### config.mk
export PLATFORM = asap7
export DESIGN_NAME = bidir_piso_serializer
export DESIGN_NICKNAME = d
export VERILOG_FILES = /design/src/rtl/bidir_piso_pkg.sv /design/src/rtl/bidir_piso_serializer.sv
export SDC_FILE = /design/constraint.sdc
export NUM_CORES = 1
export LEC_CHECK = 0
export ABC_AREA = 1
export ABC_CLOCK_PERIOD_IN_PS = 190
export BUFFER_PORTS_ARGS = -buffer_cell BUFx2_ASAP7_75t_R
export CAP_MARGIN = 20
export CORE_MARGIN = 1.2
export CORE_UTILIZATION = 37
export CORNER = BC
export DETAILED_ROUTE_END_ITERATION = 10
export GPL_ROUTABILITY_DRIVEN = 0
export HOLD_SLACK_MARGIN = 5.0
export SLEW_MARGIN = 0
export SYNTH_ARGS = -nofsm -noshare
export SYNTH_HDL_FRONTEND = slang
export SYNTH_SLANG_ARGS = --single-unit
### constraint.sdc
# times in ps, capacitances in fF
create_clock -name clk -period 190 [get_ports clk]
set_input_delay 38 -clock clk [delete_from_list [all_inputs] [get_ports clk]]
set_output_delay 38 -clock clk [all_outputs]
set_load 1 [all_outputs]
### src/rtl/bidir_piso_pkg.sv
// Shared types for the bidirectional shift-register library (serializer side).
// Latency: n/a (types and constants only).
// Backpressure: n/a.
package bidir_piso_pkg;

    // PARITY is only reachable when the parity feature is compiled in.
    typedef enum logic [1:0] {
        IDLE   = 2'd0,
        SHIFT  = 2'd1,
        PARITY = 2'd2
    } state_t;

    // Shift direction encoding, common with the receive-side shifter.
    localparam logic DIR_RIGHT = 1'b0;  // LSB first
    localparam logic DIR_LEFT  = 1'b1;  // MSB first

endpackage

### src/rtl/bidir_piso_serializer.sv
// Parallel-in serial-out shifter, LSB-first or MSB-first selected per word at load.
// Latency: load at edge k -> data bits in cycles k+1..k+N, done pulse in cycle k+N+1
//          (parity build: parity bit in k+N+1, done in k+N+2).
// Backpressure: load_ready is high only in IDLE; the source holds load_valid until accepted.
//
// Optional feature macro: PISO_PARITY_EN (appends an even-parity bit after the data bits).
//
// Ports:
//   clk          rising-edge clock
//   reset        asynchronous active-high reset
//   load_valid   source offers data_in/dir
//   load_ready   serializer idle and able to accept a word
//   data_in      N-bit word to transmit
//   dir          0 = LSB first, 1 = MSB first (captured at load only)
//   serial_out   current serial bit (0 when idle)
//   serial_valid serial_out carries a bit this cycle
//   busy         transfer in progress
//   done         one-cycle pulse in the first IDLE cycle after a transfer
module bidir_piso_serializer
    import bidir_piso_pkg::*;
#(
    parameter int N = 8
) (
    input  logic         clk,
    input  logic         reset,
    input  logic         load_valid,
    output logic         load_ready,
    input  logic [N-1:0] data_in,
    input  logic         dir,
    output logic         serial_out,
    output logic         serial_valid,
    output logic         busy,
    output logic         done
);

    localparam int CW = $clog2(N + 1);
    localparam logic [CW-1:0] LAST = CW'(N - 1);

    state_t         state_q;
    state_t         state_d;
    logic [N-1:0]   sr_q;
    logic [CW-1:0]  cnt_q;
    logic           dir_q;
    logic           done_q;
    logic           load_fire;
    logic           last_bit;
    logic           finishing;

`ifdef PISO_PARITY_EN
    logic           parity_q;
`endif

    assign load_fire = load_valid && (state_q == IDLE);
    assign last_bit  = (state_q == SHIFT) && (cnt_q == LAST);

    // The transfer ends on the edge leaving the last serial cycle; done is
    // registered from that so it lands in the first IDLE cycle.
`ifdef PISO_PARITY_EN
    assign finishing = (state_q == PARITY);
`else
    assign finishing = last_bit;
`endif

    always_ff @(posedge clk or posedge reset) begin
        if (reset) begin
            state_q <= IDLE;
        end else begin
            state_q <= state_d;
        end
    end

    always_comb begin
        state_d      = state_q;
        load_ready   = 1'b0;
        serial_valid = 1'b0;
        busy         = 1'b0;
        serial_out   = 1'b0;
        case (state_q)
            IDLE: begin
                load_ready = 1'b1;
                if (load_fire) begin
                    state_d = SHIFT;
                end
            end
            SHIFT: begin
                serial_valid = 1'b1;
                busy         = 1'b1;
                serial_out   = (dir_q == DIR_LEFT) ? sr_q[N-1] : sr_q[0];
                if (last_bit) begin
`ifdef PISO_PARITY_EN
                    state_d = PARITY;
`else
                    state_d = IDLE;
`endif
                end
            end
`ifdef PISO_PARITY_EN
            PARITY: begin
                serial_valid = 1'b1;
                busy         = 1'b1;
                serial_out   = parity_q;
                state_d      = IDLE;
            end
`endif
            default: begin
                state_d = IDLE;
            end
        endcase
    end

    always_ff @(posedge clk or posedge reset) begin
        if (reset) begin
            sr_q     <= '0;
            cnt_q    <= '0;
            dir_q    <= DIR_RIGHT;
            done_q   <= 1'b0;
`ifdef PISO_PARITY_EN
            parity_q <= 1'b0;
`endif
        end else begin
            done_q <= finishing;
            if (load_fire) begin
                sr_q     <= data_in;
                dir_q    <= dir;
                cnt_q    <= '0;
`ifdef PISO_PARITY_EN
                parity_q <= ^data_in;
`endif
            end else if (state_q == SHIFT) begin
                if (dir_q == DIR_LEFT) begin
                    sr_q <= {sr_q[N-2:0], 1'b0};
                end else begin
                    sr_q <= {1'b0, sr_q[N-1:1]};
                end
                cnt_q <= cnt_q + CW'(1);
            end
        end
    end

    assign done = done_q;

endmodule

==> results of run 1 <==
==> registers in the layout, indices dropped and copies added, names as in the netlist <==
| signal | cells |
|---|---|
| dir_q | 1 |
| sr_q | 8 |
| done | 1 |
| state_q | 1 |
| cnt_q | 4 |
==> stage by stage <==
step           setup slack, ps  instances  util [%]  instance area, um^2  power (W)
2_1_floorplan            37.09        116         -                14.86  0.0006779
3_3_place_gp             34.96        173     45.45                16.62  0.0006962
3_5_place_dp             33.23        173     45.45                16.62  0.0007001
4_1_cts                  9.491        180     47.41                17.34  0.0008103
5_1_grt                  3.999        180     47.41                17.34  0.0008405
6_report                 11.06        180     47.41                17.34  0.0008047
==> placed cells by master, fill, tap and decap left out, drive strengths merged, types with 2 or more instances in the layout <==
cell       instances
BUF               26
NAND2             11
TIEHI             15
AOI21             10
NOR2              19
INV               16
NAND3              2
DFFASRHQN         15
AND3               6
OAI21             10
AO21               3
==> cells by family (layout without fill, tap and decap cells) <==
group           count (synthesis)  in the layout  synth area share (%)
flops                          15             15                 39.92
other cells                     1             15                0.3071
buf+inv                        22             42                 12.38
compound gates                 24             24                 19.34
simple gates                   40             40                 28.05
==> final cells by class <==
cell class / count / area (um^2) / area share, %
Inverter: 16 / 0.7582 / 4.373
Tap cell: 44 / 1.283 / 7.401
Sequential cell: 15 / 5.686 / 32.80
Tie cell: 15 / 0.6561 / 3.785
Timing Repair Buffer: 22 / 1.750 / 10.09
Clock buffer: 4 / 0.4520 / 2.607
Multi-Input combinational cell: 64 / 6.751 / 38.94
==> cells in the mapped netlist <==
master       count
DFFASRHQNx1     15
AND3x1           6
INVx5            1
AOI21x1         10
OAI21x1         10
TIEHIx1          1
AO21x2           1
NOR2x2           1
NAND2x1          6
INVx1           15
NAND2x2          5
AO21x1           2
AND2x2           1
NAND3x1          2
AOI22x1          1
BUFx4f           1
OR3x1            1
BUFx12f          2
BUFx2            1
NOR2x1          18
BUFx6f           2
==> report_power, final <==
| part | leakage (nW) | internal [W] | switching [W] |
|---|---|---|---|
| Clock | 0.359 | 0.0000568 | 0.0000414 |
| Sequential | 1.74 | 0.000208 | 0.0000587 |
| Combinational | 5.93 | 0.000183 | 0.000257 |
| Total | 8.03 | 0.000448 | 0.000357 |
==> metal layers <==
| metal | track usage [%] | part of all wire, % | vias to the layer above |
|---|---|---|---|
| M3 | 8.065 | 49 | 23 |
| M7 | 0 | 0 | - |
| M1 | - | - | 369 |
| M6 | 0 | 0 | 0 |
| M5 | 1.815 | 4.6 | 0 |
| M4 | 1.307 | 4.2 | 13 |
| M2 | 9.782 | 42 | 510 |
==> worst max-delay path, cell delays in order, from the launching register on <==
cell         delay [ps]
DFFASRHQNx1          46
INVx1                17
AO21x1               21
AOI21x1               9
BUFx2                15
==> how the worst min path moves through the flow <==
stage | end | depth (start not counted)
2_1_floorplan | cnt_q[3] | 1
3_3_place_gp | cnt_q[3] | 1
3_5_place_dp | cnt_q[3] | 1
4_1_cts | sr_q[5] | 3
5_1_grt | sr_q[5] | 3
6_report | sr_q[5] | 3
==> what timing repair did <==
action	CTS	global route
hold buffers	0	0
resized for setup	0	0
setup endpoints to repair	3	0
hold endpoints to repair	0	0
setup buffers	3	0
==> reports/metrics.cfg, run 1 <==
[status]
outcome=complete, no violations

[run]
drv_cap=0

[timing]
max_freq_mhz=5588
worst_slew_pin_slew_ps=97.30
skew_ps=2.029
fin_crit_sh_pct=94.18
hold_slack_ps=18.33
hold_viol=0
tns_ps=0
rsz0062_at_grt=false
setup_viol=0
period_minus_slack_ps=178.9
slew_headroom_pct=69.59
finalMaxSlewViolations=0

[synth]
syn_avg_cell_area_um2=0.1397
ys_seq_area_share_pct=39.92
synthCells=102
synthesis.area_um2=14.25
synth_top_area_share_pct=39.92
synth_area_leaders=DFFASRHQNx1, NOR2x1, AOI21x1, OAI21x1, NAND2x2
ys_seq_elements=15
synth.distinct_cells=21
synth_warnings=1
yosysTopAreaCell=DFFASRHQNx1

[floorplan]
die-area_um2=74.03
num_io_pins=17
fp.dieW_um=8.604
die-height_um=8.604
core_area_um2=36.57
initial_utilization_pct=38.96
num_rows=22

[cells_and_area]
fillers=214
area_delta_synth_final_pct=21.70
num-nets-final=149
insertedDiodeCount=0
final_layout_size_suffix_gt1_share_pct=25.74

[setup_path]
critPathCapture=serial_out
r2r_slack_ps=41
endpoint_kind=output pin
ff2ff_path_depth=6
startpoint_type=flop
regToRegStartpoint=state_q[0]
critPathLaunch=dir_q
rr_endpoint=sr_q[1]
crit_type=flop to output pin
cp.required_ps=152
cp_max_fo=4
worstPathArrival_ps=141

[power_and_ir_drop]
powerDensity_mw_per_mm2=46420
ir_drop_uv=9142
leakagePower_nw=8.032

[worst_hold_path]
worstHoldPathType=primary input to flop
hold_start=data_in[5]

[detailed_routing]
vias_per_cell=5.083
wl_per_cell_um=1.333
first_pass_iters=3
ant_nets=0
dr_wl_m3_um=118
drc=0
vias=915
wl_m2_um=100
wl_m4_um=10
routed_wl_um=240
first_iter_violations=7

[clocking]
ctsRootBufferMaster=BUFx2
tritoncts=done
clk_pin_slew_worst_paths_ps=21
h-tree-depth=1
clock_latency_ps=32
cts_buffers=3
cts.sinks=15
cts.path.max_buffers=2

[place]
io_buffer_count=16
dp_hpwl_um=189.5

[global_route]
grt_first_pass_wirelength_um=413
track_usage_pct=4.304
grt_max_degree=16
grt.overflow.total=0
grt_pass1_vias=916

No activity file was read; power rests on OpenSTA's default activity.
==> run 2, diff against run 1 <==
--- a/config.mk
+++ b/config.mk
@@ -9,12 +9,15 @@
 export ABC_CLOCK_PERIOD_IN_PS = 190
 export BUFFER_PORTS_ARGS = -buffer_cell BUFx2_ASAP7_75t_R
 export CAP_MARGIN = 20
+export CELL_PAD_IN_SITES_DETAIL_PLACEMENT = 0
+export CELL_PAD_IN_SITES_GLOBAL_PLACEMENT = 1
 export CORE_MARGIN = 1.2
 export CORE_UTILIZATION = 37
 export CORNER = BC
 export DETAILED_ROUTE_END_ITERATION = 10
 export GPL_ROUTABILITY_DRIVEN = 0
 export HOLD_SLACK_MARGIN = 5.0
+export PLACE_DENSITY_LB_ADDON = 0.1
 export SLEW_MARGIN = 0
 export SYNTH_ARGS = -nofsm -noshare
 export SYNTH_HDL_FRONTEND = slang
==> run 2 against run 1 <==
Cell count unchanged; core utilization shrank 0.44 points; sequential share of layout area up 0.31 points; maximum frequency is 0.49% higher; non-clock buffer count unchanged; power shrank 4.0%; die area stayed put; register-to-register slack improved by 3 ps; clock-buffer cell count unchanged; largest power group unchanged.
==> reports/metrics.cfg, run 2 (synthesis results as in run 1) <==
[global_route]
track_usage_pct=4.371
m2_usage_pct=9.681
grt_use_m4_pct=1.961
busiest_layer=M2
grt.overflow.total=0
grt_max_degree=16
grt_first_pass_wirelength_um=415
use_m3_pct=7.773
grt_pass1_vias=925

[setup_path]
critPathTopFamily=flip-flops
cp.required_ps=152
endpoint_kind=output pin
crit_type=flop to output pin
startpoint_type=flop
slowest_delay_ps=45
crit_chain=INVx1 -> AO21x1 -> AOI21x1 -> BUFx2
critical-path-slowest-cell=DFFASRHQNx1
regToRegStartpoint=state_q[0]
rr_endpoint=sr_q[1]
worstPathArrival_ps=140
crit_buf_inv=2
ff2ff_path_depth=6
cp_max_fo=4
r2r_slack_ps=44

[power_and_ir_drop]
switching_share_pct=45.76
powerDensity_mw_per_mm2=44970
power_frac_comb_pct=57.3
p_clk_share_pct=8.6
sequentialPowerShare_pct=34.1
p_sw_w=0.0003535
leakagePower_nw=7.847
ir_drop_uv=8311
p_int_w=0.0004189

[run]
drv_cap=0

[floorplan]
initial_utilization_pct=38.96
die-height_um=8.604
fp.dieW_um=8.604
num_rows=22
core_area_um2=36.57
die-area_um2=74.03
num_io_pins=17

[timing]
skew_ps=2.358
slew_headroom_pct=70.06
max_freq_mhz=5616
fin_crit_sh_pct=93.72
tns_ps=0
worst_slew_pin_slew_ps=95.80
hold_viol=0
finalMaxSlewViolations=0
period_minus_slack_ps=178.1
setup_viol=0
rsz0062_at_grt=false

[clocking]
cts.sinks=15
cts_buffers=3
cts.path.max_buffers=2
h-tree-depth=1
clock_latency_ps=32
clk_pin_slew_worst_paths_ps=20
ctsRootBufferMaster=BUFx2
tritoncts=done
postCtsHoldBufs=0

[cells_and_area]
insertedDiodeCount=0
final_layout_size_suffix_gt1_share_pct=25.74
layout_commonest_cell=BUFx2
largest_reg_flops=8
regMostFlops=sr_q
fin_cells=180
final_cell_mix=BUFx2, NOR2x1, INVx1, DFFASRHQNx1, TIEHIx1
area_delta_synth_final_pct=20.57
fillers=213
num-nets-final=149
reg.largest.list=sr_q: 8 flops, cnt_q: 4 flops

[place]
dp_hpwl_um=188.3
placedCellCount=174
io_buffer_count=16

[detailed_routing]
wl_m4_um=16
wl_per_cell_um=1.322
wl_m2_um=107
vias=889
vias_per_cell=4.939
ant_nets=0
first_iter_violations=2
first_pass_iters=2
routed_wl_um=238
drc=0
dr_wl_m3_um=102

[status]
outcome=complete, no violations

[worst_hold_path]
worstHoldPathCells=3
hold_end=sr_q[5]
hold_start=data_in[5]
worstHoldPathType=primary input to flop

==> run 2: metrics by stage <==
step	hold slack, ps	worst slack, ps	util, %	total power, W	cell area (um^2)
2_1_floorplan	39.40	37.09	-	0.0006779	14.86
3_5_place_dp	40.79	31.77	45.53	0.0007009	16.65
6_report	18.85	11.93	46.97	0.0007724	17.18
4_1_cts	18.22	0.9444	46.33	0.0007666	16.94
3_3_place_gp	40.90	35.17	45.53	0.0006987	16.65
5_1_grt	17.61	5.677	46.97	0.0008114	17.18
==> run 2: power by group through the flow <==
| stage | logic (W) | clock network (W) | registers, W |
|---|---|---|---|
| 2_1_floorplan | 0.000413 | 0 | 0.000265 |
| 3_3_place_gp | 0.000423 | 0 | 0.000276 |
| 3_5_place_dp | 0.000425 | 0 | 0.000276 |
| 4_1_cts | 0.000425 | 0.0000687 | 0.000273 |
| 5_1_grt | 0.000470 | 0.0000724 | 0.000269 |
| 6_report | 0.000442 | 0.0000665 | 0.000264 |
==> run 2: how the worst max path moves through the flow <==
stage                 end        from  cells past startpoint  slack (ps)
2_1_floorplan  serial_out  state_q[0]                      4          37
3_3_place_gp      sr_q[1]  state_q[0]                      5          35
3_5_place_dp      sr_q[1]  state_q[0]                      5          32
4_1_cts        serial_out  state_q[0]                      3         0.9
5_1_grt        serial_out       dir_q                      4           6
6_report       serial_out       dir_q                      4          12
==> run 2: worst reg2reg max path, stage by stage, from the launching register on <==
cell and delay (ps):
DFFASRHQNx1 44, BUFx6f 17, BUFx3 24, NAND2x2 17, NOR2x1 13, NOR2x1 12, NAND2x2 8
==> run 2: cell type report <==
type | instances | area (um^2) | share of cell area [%]
clock buffers | 4 | 0.2916 | 1.698
inverters | 16 | 0.7582 | 4.414
multi-input cells | 64 | 6.751 | 39.30
flip-flops and latches | 15 | 5.686 | 33.11
well taps | 44 | 1.283 | 7.470
tie cells | 15 | 0.6561 | 3.820
repair buffers | 22 | 1.750 | 10.19
==> run 2: repair_timing <==
action	CTS	global route
endpoints found under the setup margin	0	3
resized for setup	0	0
setup buffers	0	2
==> run 2: layer usage <==
metal	vias to the layer above	share of wire, %
M1	369	-
M2	477	45
M3	32	43
M4	11	6.7
M5	0	4.6
M6	0	0
M7	-	0
==> run 3, diff against run 2 <==
--- a/config.mk
+++ b/config.mk
@@ -14,6 +14,7 @@
 export CORE_MARGIN = 1.2
 export CORE_UTILIZATION = 37
 export CORNER = BC
+export CTS_BUF_LIST = BUFx8_ASAP7_75t_R
 export DETAILED_ROUTE_END_ITERATION = 10
 export GPL_ROUTABILITY_DRIVEN = 0
 export HOLD_SLACK_MARGIN = 5.0
==> run 3 against run 2 <==
First-iteration DRC count grew to 3.0 times the previous value; design area is 1.6% higher; hold slack better by 1.2 ps; global-route usage rose by 0.057 points; die area unchanged; worst setup slack gained 0.76 ps; non-clock buffer count did not move; register-to-register slack about the same; critical endpoint unchanged.
==> reports/metrics.cfg, run 3 (synthesis results as in run 1) <==
[status]
outcome=complete, no violations

[timing]
setup_ws_ps=12.68
skew_ps=1.080
max_freq_mhz=5640
period_minus_slack_ps=177.3
fin_crit_sh_pct=93.32
slew_headroom_pct=70.53
tns_ps=0
worst_slew_pin_slew_ps=94.30
setup_viol=0
rsz0062_at_grt=false
finalMaxSlewViolations=0
hold_viol=0

[clocking]
postCtsHoldBufs=0
ctsRootBufferMaster=BUFx8
tritoncts=done
h-tree-depth=1
clock_latency_ps=33
cts_buffers=3
cts-resized-gates=0
cts.path.max_buffers=2
post_cts.repair.setup_buffers=0
cts.sinks=15
clk_pin_slew_worst_paths_ps=10

[floorplan]
initial_utilization_pct=38.96
num_io_pins=17
fp.dieW_um=8.604
die-height_um=8.604
num_rows=22
core_area_um2=36.57
die-area_um2=74.03

[setup_path]
endpoint_kind=output pin
regToRegStartpoint=state_q[0]
crit_type=flop to output pin
cp.required_ps=152
startpoint_type=flop
cp_max_fo=4
worstPathArrival_ps=139
critPathLaunch=dir_q

[detailed_routing]
wl_per_cell_um=1.322
vias_per_cell=5.011
first_iter_violations=6
drc=0
wl_m2_um=105
routed_wl_um=238
wl_m4_um=16
ant_nets=0
dr_wl_m3_um=106
first_pass_iters=2
vias=902

[cells_and_area]
largest_reg_flops=8
final_layout_size_suffix_gt1_share_pct=25.00
regMostFlops=sr_q
area_delta_synth_final_pct=22.52
insertedDiodeCount=0
num-nets-final=149
reg.largest.list=sr_q: 8 flops, cnt_q: 4 flops
final_cell_mix=NOR2x1, INVx1, BUFx2, DFFASRHQNx1, TIEHIx1
layout_commonest_cell=NOR2x1

[run]
drv_cap=0

[place]
dp_slack_ps=31.77
dp_hpwl_um=188.3
io_buffer_count=16

[global_route]
grt.overflow.total=0
track_usage_pct=4.428
grt_first_pass_wirelength_um=417
grt_pass1_vias=936
grt_max_degree=16

[power_and_ir_drop]
powerDensity_mw_per_mm2=47050
ir_drop_uv=9565
leakagePower_nw=8.146

[worst_hold_path]
hold_start=data_in[5]
worstHoldPathType=primary input to flop

[run 3: cell types whose count changed in the layout (fill, tap and decap cells not counted), sizes merged]
cell,delta
BUF,-1
INV,+1
[run 3: per-layer routing]
layer | track usage, % | share of wire (%)
M7 | 0 | 0
M6 | 0 | 0
M5 | 2.212 | 4.2
M4 | 2.124 | 6.7
M2 | 9.487 | 44
M3 | 7.940 | 45
[run 3: final cells by class]
type                    instances  area [um^2]
fillers                       211        19.11
multi-input cells              64        6.751
flip-flops and latches         15        5.686
repair buffers                 22        1.750
well taps                      44        1.283
inverters                      16       0.7582
tie cells                      15       0.6561
clock buffers                   3       0.5249
clock inverters                 1      0.04374
[run 3: where the power goes]
group	switching [W]	leakage [nW]	total [W]	internal [W]
Clock	0.0000410	0.473	0.000114	0.0000726
Sequential	0.0000555	1.74	0.000265	0.000209
Combinational	0.000260	5.93	0.000443	0.000183
[run 3: final timing paths]
| path | to | slack [ps] | cells past startpoint |
|---|---|---|---|
| min reg2reg | cnt_q[3] | 42 | 1 |
| min | sr_q[5] | 20 | 3 |
| max reg2reg | sr_q[1] | 45 | 6 |
| max in group asynchronous | sr_q[2] | 149 | 2 |
| min in group asynchronous | dir_q | 26 | 2 |
| max | serial_out | 13 | 4 |
[run 3: critical path, cell delays in order, from the launching register on]
cell and delay (ps):
DFFASRHQNx1 43, INVx1 17, AO21x1 22, AOI21x1 9, BUFx2 15
[run 3: per-stage QoR]
step	cells	instance area [um^2]	hold WS [ps]	total power (W)	util, %
floorplan	116	14.86	39.40	0.0006779	-
global placement	174	16.65	40.90	0.0006987	45.53
detailed placement	174	16.65	40.79	0.0007009	45.53
CTS	178	17.22	19.87	0.0008155	47.09
global route	180	17.45	20.26	0.0008609	47.73
finish	180	17.45	20.09	0.0008211	47.73
